<file path="config.mk">
export PLATFORM = asap7
export DESIGN_NAME = layer_code_flat
export DESIGN_NICKNAME = d
export VERILOG_FILES = /design/src/rtl/layer_code_if.sv /design/src/rtl/layer_code.sv /design/src/flat_wrapper.sv
export SDC_FILE = /design/constraint.sdc
export NUM_CORES = 1
export LEC_CHECK = 0
export BUFFER_PORTS_ARGS = -buffer_cell BUFx4_ASAP7_75t_R
export CAP_MARGIN = 5
export CORE_AREA = 1 1 12.8 10.6
export CORNER = TC
export DETAILED_ROUTE_END_ITERATION = 6
export DIE_AREA = 0 0 13.8 11.6
export PLACE_DENSITY = 0.86
export SLEW_MARGIN = 20
export SYNTH_ARGS = -nofsm -noshare
export SYNTH_HDL_FRONTEND = slang
export SYNTH_SLANG_ARGS = --single-unit
</file>
<file path="constraint.sdc">
# times in ps, capacitances in fF
create_clock -name clk_in -period 787 [get_ports clk_in]
set_clock_uncertainty 15 [all_clocks]
set_input_delay 78.7 -clock clk_in [delete_from_list [all_inputs] [get_ports clk_in]]
set_output_delay 78.7 -clock clk_in [all_outputs]
set_load 5 [all_outputs]
</file>
<file path="src/rtl/layer_code_if.sv">
// Pixel byte stream into the NeoPixel serializer: valid/ready handshake with a frame-last flag.
interface layer_code_if;
  logic       data_valid_in;
  logic       data_last_in;
  logic [7:0] data_in;
  logic       data_ready_out;

  modport master (output data_valid_in, data_last_in, data_in, input data_ready_out);
  modport slave  (input data_valid_in, data_last_in, data_in, output data_ready_out);
endinterface

</file>
<file path="src/rtl/layer_code.sv">
// NeoPixel single-wire serializer: MSB-first high/low phase encoding with a latch period
// after the frame's last byte.
//
// state | meaning
// IDLE  | line low, ready for a byte
// HIGH  | high phase of the current bit
// LOW   | low phase of the current bit
// LATCH | reset/latch low period after the last byte
module layer_code #(
  parameter int unsigned RST_CNT = 4000
) (
  input  logic          clk_in,
  input  logic          rst_n_in,
  input  logic [7:0]    t0h_cnt_in,
  input  logic [7:0]    t0l_cnt_in,
  input  logic [7:0]    t1h_cnt_in,
  input  logic [7:0]    t1l_cnt_in,
  layer_code_if.slave   pix,
  output logic          bit_out,
  output logic          busy_out,
  output logic          done_out
);

  typedef enum logic [1:0] {IDLE, HIGH, LOW, LATCH} state_t;

  localparam logic [15:0] LATCH_LD = 16'(RST_CNT - 1);

  state_t      state, state_nxt;
  logic [15:0] cnt, cnt_nxt;
  logic [2:0]  bit_idx, idx_nxt;
  logic [7:0]  sh_data, sh_t0h, sh_t0l, sh_t1h, sh_t1l;
  logic        sh_last;
  logic        accept, cur_bit, final_low;

  // Down-counter load value; a zero count still occupies one cycle.
  function automatic logic [15:0] phase_ld(input logic [7:0] n);
    return (n == 8'd0) ? 16'd0 : {8'd0, n - 8'd1};
  endfunction

  assign cur_bit   = sh_data[bit_idx];
  assign final_low = (state == LOW) && (cnt == 16'd0) && (bit_idx == 3'd0);
  assign pix.data_ready_out = rst_n_in && ((state == IDLE) || (final_low && !sh_last));
  assign accept    = pix.data_valid_in && pix.data_ready_out;
  assign busy_out  = (state != IDLE);

  always_comb begin
    state_nxt = state;
    cnt_nxt   = cnt;
    idx_nxt   = bit_idx;
    case (state)
      IDLE: begin
        if (accept) begin
          state_nxt = HIGH;
          idx_nxt   = 3'd7;
          cnt_nxt   = phase_ld(pix.data_in[7] ? t1h_cnt_in : t0h_cnt_in);
        end
      end
      HIGH: begin
        if (cnt == 16'd0) begin
          state_nxt = LOW;
          cnt_nxt   = phase_ld(cur_bit ? sh_t1l : sh_t0l);
        end else begin
          cnt_nxt = cnt - 16'd1;
        end
      end
      LOW: begin
        if (cnt != 16'd0) begin
          cnt_nxt = cnt - 16'd1;
        end else if (bit_idx != 3'd0) begin
          state_nxt = HIGH;
          idx_nxt   = bit_idx - 3'd1;
          cnt_nxt   = phase_ld(sh_data[bit_idx - 3'd1] ? sh_t1h : sh_t0h);
        end else if (accept) begin
          // Next byte starts with no gap; its timing comes straight from the inputs.
          state_nxt = HIGH;
          idx_nxt   = 3'd7;
          cnt_nxt   = phase_ld(pix.data_in[7] ? t1h_cnt_in : t0h_cnt_in);
        end else if (sh_last) begin
          state_nxt = LATCH;
          cnt_nxt   = LATCH_LD;
        end else begin
          state_nxt = IDLE;
        end
      end
      LATCH: begin
        if (cnt == 16'd0) state_nxt = IDLE;
        else              cnt_nxt   = cnt - 16'd1;
      end
      default: state_nxt = IDLE;
    endcase
  end

  always_ff @(posedge clk_in or negedge rst_n_in) begin
    if (!rst_n_in) begin
      state    <= IDLE;
      cnt      <= 16'd0;
      bit_idx  <= 3'd0;
      bit_out  <= 1'b0;
      done_out <= 1'b0;
    end else begin
      state    <= state_nxt;
      cnt      <= cnt_nxt;
      bit_idx  <= idx_nxt;
      bit_out  <= (state_nxt == HIGH);
      done_out <= (state_nxt == LATCH) && (cnt_nxt == 16'd0);
    end
  end

  always_ff @(posedge clk_in or negedge rst_n_in) begin
    if (!rst_n_in) begin
      sh_data <= 8'd0;
      sh_last <= 1'b0;
      sh_t0h  <= 8'd0;
      sh_t0l  <= 8'd0;
      sh_t1h  <= 8'd0;
      sh_t1l  <= 8'd0;
    end else if (accept) begin
      sh_data <= pix.data_in;
      sh_last <= pix.data_last_in;
      sh_t0h  <= t0h_cnt_in;
      sh_t0l  <= t0l_cnt_in;
      sh_t1h  <= t1h_cnt_in;
      sh_t1l  <= t1l_cnt_in;
    end
  end

endmodule

</file>
<file path="src/flat_wrapper.sv">
// flat-port wrapper written by rule: the top's interface ports become plain ports
module layer_code_flat 
#(
  parameter int unsigned RST_CNT = 4000
)
  (clk_in, rst_n_in, t0h_cnt_in, t0l_cnt_in, t1h_cnt_in, t1l_cnt_in, bit_out, busy_out, done_out, pix_data_valid_in, pix_data_last_in, pix_data_in, pix_data_ready_out);
  layer_code_if pix_i ();
  input  logic clk_in;
  input  logic rst_n_in;
  input  logic [7:0] t0h_cnt_in;
  input  logic [7:0] t0l_cnt_in;
  input  logic [7:0] t1h_cnt_in;
  input  logic [7:0] t1l_cnt_in;
  output logic bit_out;
  output logic busy_out;
  output logic done_out;
  input wire logic [$bits(pix_i.data_valid_in)-1:0] pix_data_valid_in;
  input wire logic [$bits(pix_i.data_last_in)-1:0] pix_data_last_in;
  input wire logic [$bits(pix_i.data_in)-1:0] pix_data_in;
  output wire logic [$bits(pix_i.data_ready_out)-1:0] pix_data_ready_out;
  assign pix_i.data_valid_in = pix_data_valid_in;
  assign pix_i.data_last_in = pix_data_last_in;
  assign pix_i.data_in = pix_data_in;
  assign pix_data_ready_out = pix_i.data_ready_out;
  layer_code #(.RST_CNT(RST_CNT)) u_core (.clk_in(clk_in), .rst_n_in(rst_n_in), .t0h_cnt_in(t0h_cnt_in), .t0l_cnt_in(t0l_cnt_in), .t1h_cnt_in(t1h_cnt_in), .t1l_cnt_in(t1l_cnt_in), .pix(pix_i), .bit_out(bit_out), .busy_out(busy_out), .done_out(done_out));
endmodule
</file>
==> results of run 1 <==
==> Yosys cell counts, types with 4 or more instances <==
master	instances
OA211x2	14
XNOR2x2	11
BUFx3	4
INVx1	40
AO21x1	70
NOR2x1	35
AOI221x1	4
NAND2x1	40
OA21x2	37
AND2x2	34
AND3x1	34
OAI21x1	15
OR2x2	8
DFFASRHQNx1	64
AND4x1	14
AOI21x1	20
OR3x1	12
BUFx6f	5
BUFx2	23
XOR2x2	5
==> state kept, by name (all words and copies together) (netlist names) <==
register and cells:
u_core.cnt 16, u_core.sh_data 8, u_core.sh_t0h 8, u_core.sh_t0l 8
u_core.sh_t1h 8, u_core.sh_t1l 8, u_core.bit_idx 3, u_core.state 2
u_core.bit_out 1, u_core.done_out 1, u_core.sh_last 1
==> final timing paths <==
path / from / endpoint / slack [ps] / cells past startpoint
worst max-delay path: u_core.cnt[0]$_DFF_PN0_ / u_core.done_out$_DFF_PN0_ / 194 / 9
min in group clk_in: t1l_cnt_in[2] / u_core.sh_t1l[2]$_DFFE_PN0P_ / 26 / 2
worst max register to register: u_core.cnt[0]$_DFF_PN0_ / u_core.done_out$_DFF_PN0_ / 194 / 9
worst min register to register: u_core.sh_t1h[4]$_DFFE_PN0P_ / u_core.sh_t1h[4]$_DFFE_PN0P_ / 42 / 1
worst min-delay path: rst_n_in / u_core.sh_t1h[2]$_DFFE_PN0P_ / 14 / 1
max in group asynchronous: rst_n_in / u_core.sh_t1h[6]$_DFFE_PN0P_ / 674 / 1
==> critical path: cells and delay by family, from the launching register on <==
family           cells  cell delay [ps]
flip-flops           1               82
AO/OA/AOI/OAI        4              178
AND/OR/NAND/NOR      5              287
==> cells in the final DEF, fill, tap and decap left out, drive strengths merged, types with 4 or more instances in the layout <==
master,instances
AND5,5
NAND2,42
TIEHI,64
OR2,8
DFFASRHQN,64
XNOR2,11
OR3,12
AO21,73
AOI21,20
OA211,14
BUF,61
AND3,34
AND4,15
NOR2,35
OAI21,15
OA21,37
AOI221,4
XOR2,5
INV,44
AND2,34
==> power by group through the flow <==
stage	Clock (mW)	Sequential [mW]	Combinational (mW)
final	0.0749	0.211	0.302
after global placement	0	0.212	0.295
after floorplan	0	0.203	0.273
after global routing	0.0788	0.215	0.314
after CTS	0.0758	0.211	0.300
after detailed placement	0	0.214	0.299
==> per-stage QoR <==
step	std cells	hold WS [ps]	setup WS, ps
2_1_floorplan	597	39.02	323.6
3_3_place_gp	683	42.64	215.6
3_5_place_dp	683	42.32	206.6
4_1_cts	699	24.71	203.7
5_1_grt	699	22.43	182.6
6_report	699	14.41	193.7
==> per-layer routing <==
metal	part of all wire (%)	track usage, %	up-vias
M6	0.069	0	0
M5	2.8	2.809	3
M7	0	0	-
M3	50	23.00	447
M4	13	2.888	50
M1	-	-	1991
M2	34	26.29	2861
==> logic make-up after synthesis <==
kind of cell    count (synthesis)  share of synthesized area [%]
simple gates                  194                          26.37
compound gates                186                          28.76
buf+inv                        73                          6.514
flops                          64                          34.63
xor+xnor                       16                          3.663
other cells                     1                        0.06243
==> cell type report <==
cell class	instances	area [um^2]	area share [%]
well taps	70	2.041	2.589
clock inverters	3	0.2479	0.3144
multi-input cells	396	41.19	52.25
tie cells	64	2.799	3.551
flip-flops and latches	64	24.26	30.77
clock buffers	13	1.604	2.034
repair buffers	48	4.884	6.196
inverters	41	1.808	2.293
==> results.md, run 1 <==
- Outcome: finished clean
- Vias in the first global route: 4856
- Post-Synthesis Cells: 534
- Placer Congestion: 0.6285
- Worst skew pair latency: 64 ps
- Core Rows: 35
- Critical-path cell list: AND5x2 > AND5x2 > AO21x1 > NAND2x2 > AO221x1 > AO33x2 > AOI221x1 > AND5x1 > AND5x2
- Floorplan core area: 111.2 um^2
- Yosys top cell area share: 34.63%
- Finished Cell Area: 78.83 um^2
- Initial core utilization: 62.98%
- Synth Flop Type: DFFASRHQNx1
- Diode count: 0
- Internal: 360.1 uW
- Crit. End Element: flip-flop
- Via count of the routed design: 5352
- DP Area: 76.98 um^2
- Area leader, netlist: DFFASRHQNx1
- Die area: 160.1 um^2
- Synth cell types: 41
- Via density per instance: 7.657
- Syn Area/Cell: 0.1312 um^2
- Highest-delay cell along the critical path: DFFASRHQNx1
- Slew of the pin with the lowest slew margin: 213.4 ps
- IO Pins: 48
- Final Total Pwr: 588.3 uW
- Pwr per Cell Area: 7462 nW/um^2
- Synth area leaders: DFFASRHQNx1 (35%), AO21x1 (8.7%), OA21x2 (5.4%), NAND2x1 (5.0%), NOR2x1 (4.4%)
- FF+latch count, synth: 64
- Unrepaired setup endpoints after global routing: false
- Wirelength per Cell: 2.059 um
- CTS resizes: 0
- Total GRT Usage: 11.26%
- Min cycle time layout: 593.3 ps
- Psw: 228.1 uW
- Wl on M2: 488 um
- VDD IR max: 1.823 mV
- DP Wirelength: 1.108 mm
- Critical path arrival: 623 ps
- Asr flop ratio synth: 100.0%
- Yosys warns: 1
- Leak pwr: 58.92 nW
- Total Routed Length: 1.439 mm
- Setup_tns: 0 ps
- Initial DRT Pass Iterations: 4
- Layout cell share with drive strength beyond 1: 30.37%
- Maxcap violations: 0
- Largest net degree at the start of global routing: 69
- Critical path class: reg -> reg
- Detailed router's first-iteration violation count: 144
- Final net count: 668
- Port bufs: 47
- Clock sink total: 64
- TritonCTS clock tree: built
- Top cell by count, worst path: AND5x2
- Drt drc: 0
- Flop pwr share: 35.9%
- Worst-path clk slew: 21 ps
- Worst hold path class: in -> async
- Seq/Total Area, Yosys: 34.63%
- Max_slew headroom: 33.31%
- CP Max Fanout: 39
- First-pass GRT wire length: 2.353 mm
- Die W: 13.80 um
- Final setup viols: 0
- Clock Tree Buf Depth: 2
- Post-CTS Setup Inserts: 0
- DR WL M3: 716 um
- Max incr delay on CP: 82 ps
- Final ANT Viol Nets: 0
- Clk pwr share: 12.7%
- CTS buffer count: 9
- Final Hold Vio Count: 0
- H-Tree Depth: 3
- Combinational share of power: 51.4%
- Startpoint Class: flip-flop
- Final Cycle Share: 75.39%
- # hold bufs at CTS: 0
- Routed wl M4: 191 um
- Layout fillers: 619
- Synthesis-to-finish area growth: 12.53%
- Fmax: 1685 MHz
- Synthesized area: 70.06 um^2
- Final design utilization: 70.87%
- Total gr overflow: 0
- Die Y: 11.60 um
- Net Sw Frac: 38.77%
- WP data required: 817 ps
- Root buf cell: BUFx4
- Max-slew violation count: 0
No activity file was read; power rests on OpenSTA's default activity.
==> inputs of run 2 (changes only) <==
Settings changed: ABC_AREA from default to 1, CORE_AREA 1 1 12.8 10.6 to 1 1 14.3 11.9, DIE_AREA 0 0 13.8 11.6 to 0 0 15.3 12.9, PLACE_DENSITY 0.86 to 0.78.
Clock period 787 ps to 540 ps, I/O delays scaled along.
==> run 2 against run 1 <==
Net effect:
- combinational power is 64% lower
- critical path type unchanged
- largest power group is now registers
- global-route usage decreased by 0.91 points
- flip-flop and latch count unchanged
- count of clock-buffer cells in the layout is 2 higher
- design area up 13%
- maximum frequency up 15%
- synthesized cell count rose by 13%
- non-clock buffer count up 39
- power is 39% lower
==> results.md, run 2 <==
- Initial DRT Pass Iterations: 3 (-1)
- Diode count: 0 (unchanged)
- VDD IR max: 1.671 mV (-8.3%)
- Seq/Total Area, Yosys: 31.83% (-2.8 points)
- WP data required: 569 ps (-247 ps)
- Net Sw Frac: 34.26% (-4.5 points)
- Syn Area/Cell: 0.1260 um^2 (-4.0%)
- Finished Cell Area: 89.22 um^2 (+13%)
- Synth area leaders: DFFASRHQNx1 (32%), NOR2x1 (9.2%), AO21x1 (8.0%), AOI21x1 (7.0%), NAND2x1 (6.0%)
- Yosys warns: 1 (unchanged)
- Flop-to-flop setup slack: 26 ps (-168 ps)
- DP Wirelength: 1.233 mm (+11%)
- Worst-path clk slew: 21 ps (about the same)
- Total GRT Usage: 10.35% (-0.91 points)
- Combinational share of power: 30.1% (-21 points)
- Layout cell share with drive strength beyond 1: 24.47% (-5.9 points)
- Maxcap violations: 0 (unchanged)
- Min cycle time layout: 514.4 ps (-78.93 ps)
- M4 Use GR: 2.916% (+0.028 points)
- Worst Reg2Reg Path Length in Cells: 16 (+7)
- CTS buffer count: 9 (unchanged)
- Startpoint Class: flip-flop
- Floorplan core area: 142.9 um^2 (+28%)
- Simple-gate portion of the synthesized area: 30.74% (+4.4 points)
- Via count of the routed design: 5716 (+6.8%)
- Synthesized area: 76.21 um^2 (+8.8%)
- Count leader, synth: INVx1
- Drt drc: 0 (unchanged)
- GR peak layer: M2
- Clock sink total: 64 (unchanged)
- M2 usage: 25.86% (-0.44 points)
- R2R Path End: u_core.done_out$_DFF_PN0_
- Commonest non-fill, non-tap cells in the layout: INVx1 (85), NOR2x1 (80), AO21x1 (70)
- XOR/XNOR Fraction of Synth Area: 3.788% (+0.13 points)
- Outcome: finished clean
- Detailed router's first-iteration violation count: 144 (unchanged)
- Clock Tree Buf Depth: 2 (unchanged)
- Worst r2r src: u_core.bit_idx[0]$_DFFE_PN0P_
- Top cell by count, worst path: OAI21x1
- Max-slew violation count: 0 (unchanged)
- Core Rows: 40 (+14%)
- Post-Synthesis Cells: 605 (+13%)
- Largest family of logic cells by synthesized area: simple AND/OR/NAND/NOR gates
- CP Launch Point: u_core.bit_idx[0]$_DFFE_PN0P_
- WHS Endpoint: u_core.sh_last$_DFFE_PN0P_
- Hold Startpoint: pix_data_last_in
- TritonCTS clock tree: built
- Slew of the pin with the lowest slew margin: 232.8 ps (+19.38 ps)
- Synth cell types: 34 (-17%)
- Largest register FFs: 16 (unchanged)
- Final net count: 787 (+18%)
- Max incr delay on CP: 81 ps (about the same)
- H-Tree Depth: 3 (unchanged)
- Worst hold path class: in -> reg
- Synth Flop Type: DFFASRHQNx1
- Area taken by multi-input logic gates: 45.59 um^2 (+11%)
- Setup_tns: 0 ps (unchanged)
- CP Max Fanout: 17 (-56%)
- Die area: 197.4 um^2 (+23%)
- First-pass GRT wire length: 2.570 mm (+9.2%)
- Critical path class: reg -> reg
- Placer Congestion: 0.6180 (-1.7%)
- Clk pwr share: 32.1% (+19 points)
- Placed insts: 786 (+15%)
- Final setup viols: 0 (unchanged)
- Critical path arrival: 544 ps (-79 ps)
- DP Area: 85.16 um^2 (+11%)
- Total Routed Length: 1.595 mm (+11%)
- Final Hold Vio Count: 0 (unchanged)
- Root buf cell: BUFx4
- Top delay family on crit path: simple AND/OR/NAND/NOR gates
- Critical-path cell list: BUFx3 > NAND2x2 > NOR2x2 > AND2x2 > NAND3x1 > AOI21x1 > NAND2x2 > INVx3 > NAND2x1 > OA21x2 > OAI21x1 > OAI21x1 > OAI21x1 > AOI21x1 > NAND3x1 > NOR2x1
- Leak pwr: 71.79 nW (+22%)
- Final Non-Filler Cells: 828 (+18%)
- Yosys top cell area share: 31.83% (-2.8 points)
- GR Layer Usage M3: 19.84% (-3.2 points)
- Initial core utilization: 53.34% (-9.6 points)
- Die Y: 12.90 um (+11%)
- Layout fillers: 730 (+18%)
- Internal: 234.7 uW (-35%)
- IO Pins: 48 (unchanged)
- Unrepaired setup endpoints after global routing: false
- Most frequent cells after synthesis: INVx1 (85), NOR2x1 (80), AO21x1 (70)
- Worst hold stages: 2
- Via density per instance: 6.903 (-9.8%)
- Post-synthesis adder-cell area fraction: 0% (unchanged)
- Pwr per Cell Area: 4004 nW/um^2 (-46%)
- Largest Register: u_core.cnt
- Final ANT Viol Nets: 0 (unchanged)
- Asr flop ratio synth: 100.0% (unchanged)
- Worst skew pair latency: 64 ps (about the same)
- Post-synthesis compound-gate area fraction: 25.22% (-3.5 points)
- Psw: 122.4 uW (-46%)
- FF+latch count, synth: 64 (unchanged)
- Fmax: 1944 MHz (+15%)
- Max_slew headroom: 27.25% (-6.1 points)
- Vias in the first global route: 5179 (+6.7%)
- Final WS setup: 25.59 ps (-168.1 ps)
- Most common cell after layout, fill and taps aside: INVx1
- Area leader, netlist: DFFASRHQNx1
- Wirelength per Cell: 1.926 um (-6.4%)
- Post-placement setup slack: 6.488 ps (-200.1 ps)
- Die W: 15.30 um (+11%)
- Total gr overflow: 0 (unchanged)
- Crit path buffers/inverters: 2 (+2)
- Final Cycle Share: 95.26% (+20 points)
- Flop pwr share: 37.8% (+1.9 points)
- Crit. End Element: flip-flop
- Final design utilization: 62.44% (-8.4 points)
- Largest net degree at the start of global routing: 65 (-5.8%)
- Port bufs: 47 (unchanged)
- Highest-delay cell along the critical path: DFFASRHQNx1
- Reg area: 24.26 um^2 (unchanged)
- Synthesis-to-finish area growth: 17.06%
-- run 2: changes by cell type after synthesis, sizes merged, moves of 13 or more --
cell / before / now
INV: 41 / 92
NOR2: 35 / 83
AOI21: 20 / 46
OA21: 37 / 17
AND2: 34 / 15
NAND2: 42 / 61
OAI21: 15 / 34
NAND3: 3 / 16
OA211: 14 / 1
-- run 2: worst register-to-register path: cells and delay by family, from the launching register on --
family	cells	stage delay, ps
and+or+nand+nor	8	215
AOI/OAI and AO/OA	6	108
DFF	1	81
buffers and inverters	2	77
-- run 2: area by class of cell --
class                      count  area share (%)
clock buffer                  15           2.125
clock inverter                 1         0.08171
inverter                      92           4.674
multi-input combinational    425           51.10
sequential                    64           27.19
tap                           80           2.615
tie                           64           3.138
timing repair buffer          87           9.070
-- run 2: metrics by stage --
step | power (mW) | hold slack, ps
2_1_floorplan | 0.2208 | 17.84
3_3_place_gp | 0.2406 | 54.84
5_1_grt | 0.3690 | 0.2124
6_report | 0.3572 | 3.670
4_1_cts | 0.3549 | 0.3569
3_5_place_dp | 0.2417 | 55.39
-- run 2: logic make-up (layout without fill, tap and decap cells) --
group	after synthesis	count (layout)
xor+xnor	18	18
simple gates	226	226
other cells	1	64
buf+inv	115	195
compound gates	181	181
flops	64	64
-- run 2: what timing repair did --
item	in CTS	in global routing
hold buffers	2	16
hold endpoints to repair	2	16
resized for setup	0	2
endpoints found under the setup margin	0	2
setup buffers	0	8
-- run 2: worst max-delay path by stage --
stage	endpoint	slack (ps)	cells past startpoint
floorplan	u_core.done_out$_DFF_PN0_	74	17
global placement	u_core.done_out$_DFF_PN0_	20	18
detailed placement	u_core.done_out$_DFF_PN0_	6	18
CTS	u_core.done_out$_DFF_PN0_	2	18
global route	u_core.done_out$_DFF_PN0_	6	18
finish	u_core.done_out$_DFF_PN0_	26	16
-- run 2: power by group through the flow --
stage	clock network, mW	logic [mW]	registers [mW]
floorplan	0	0.0850	0.136
global placement	0	0.103	0.138
detailed placement	0	0.104	0.138
CTS	0.116	0.104	0.135
global route	0.120	0.113	0.136
finish	0.115	0.108	0.135
-- run 2: per-layer routing --
metal / vias to the layer above / share of wire [%] / wire [um]
M1: 2173 / - / -
M5: 0 / 2.1 / 34
M3: 360 / 48 / 758
M4: 50 / 12 / 193
M2: 3133 / 38 / 609
M7: - / 0 / 0
M6: 0 / 0 / 0
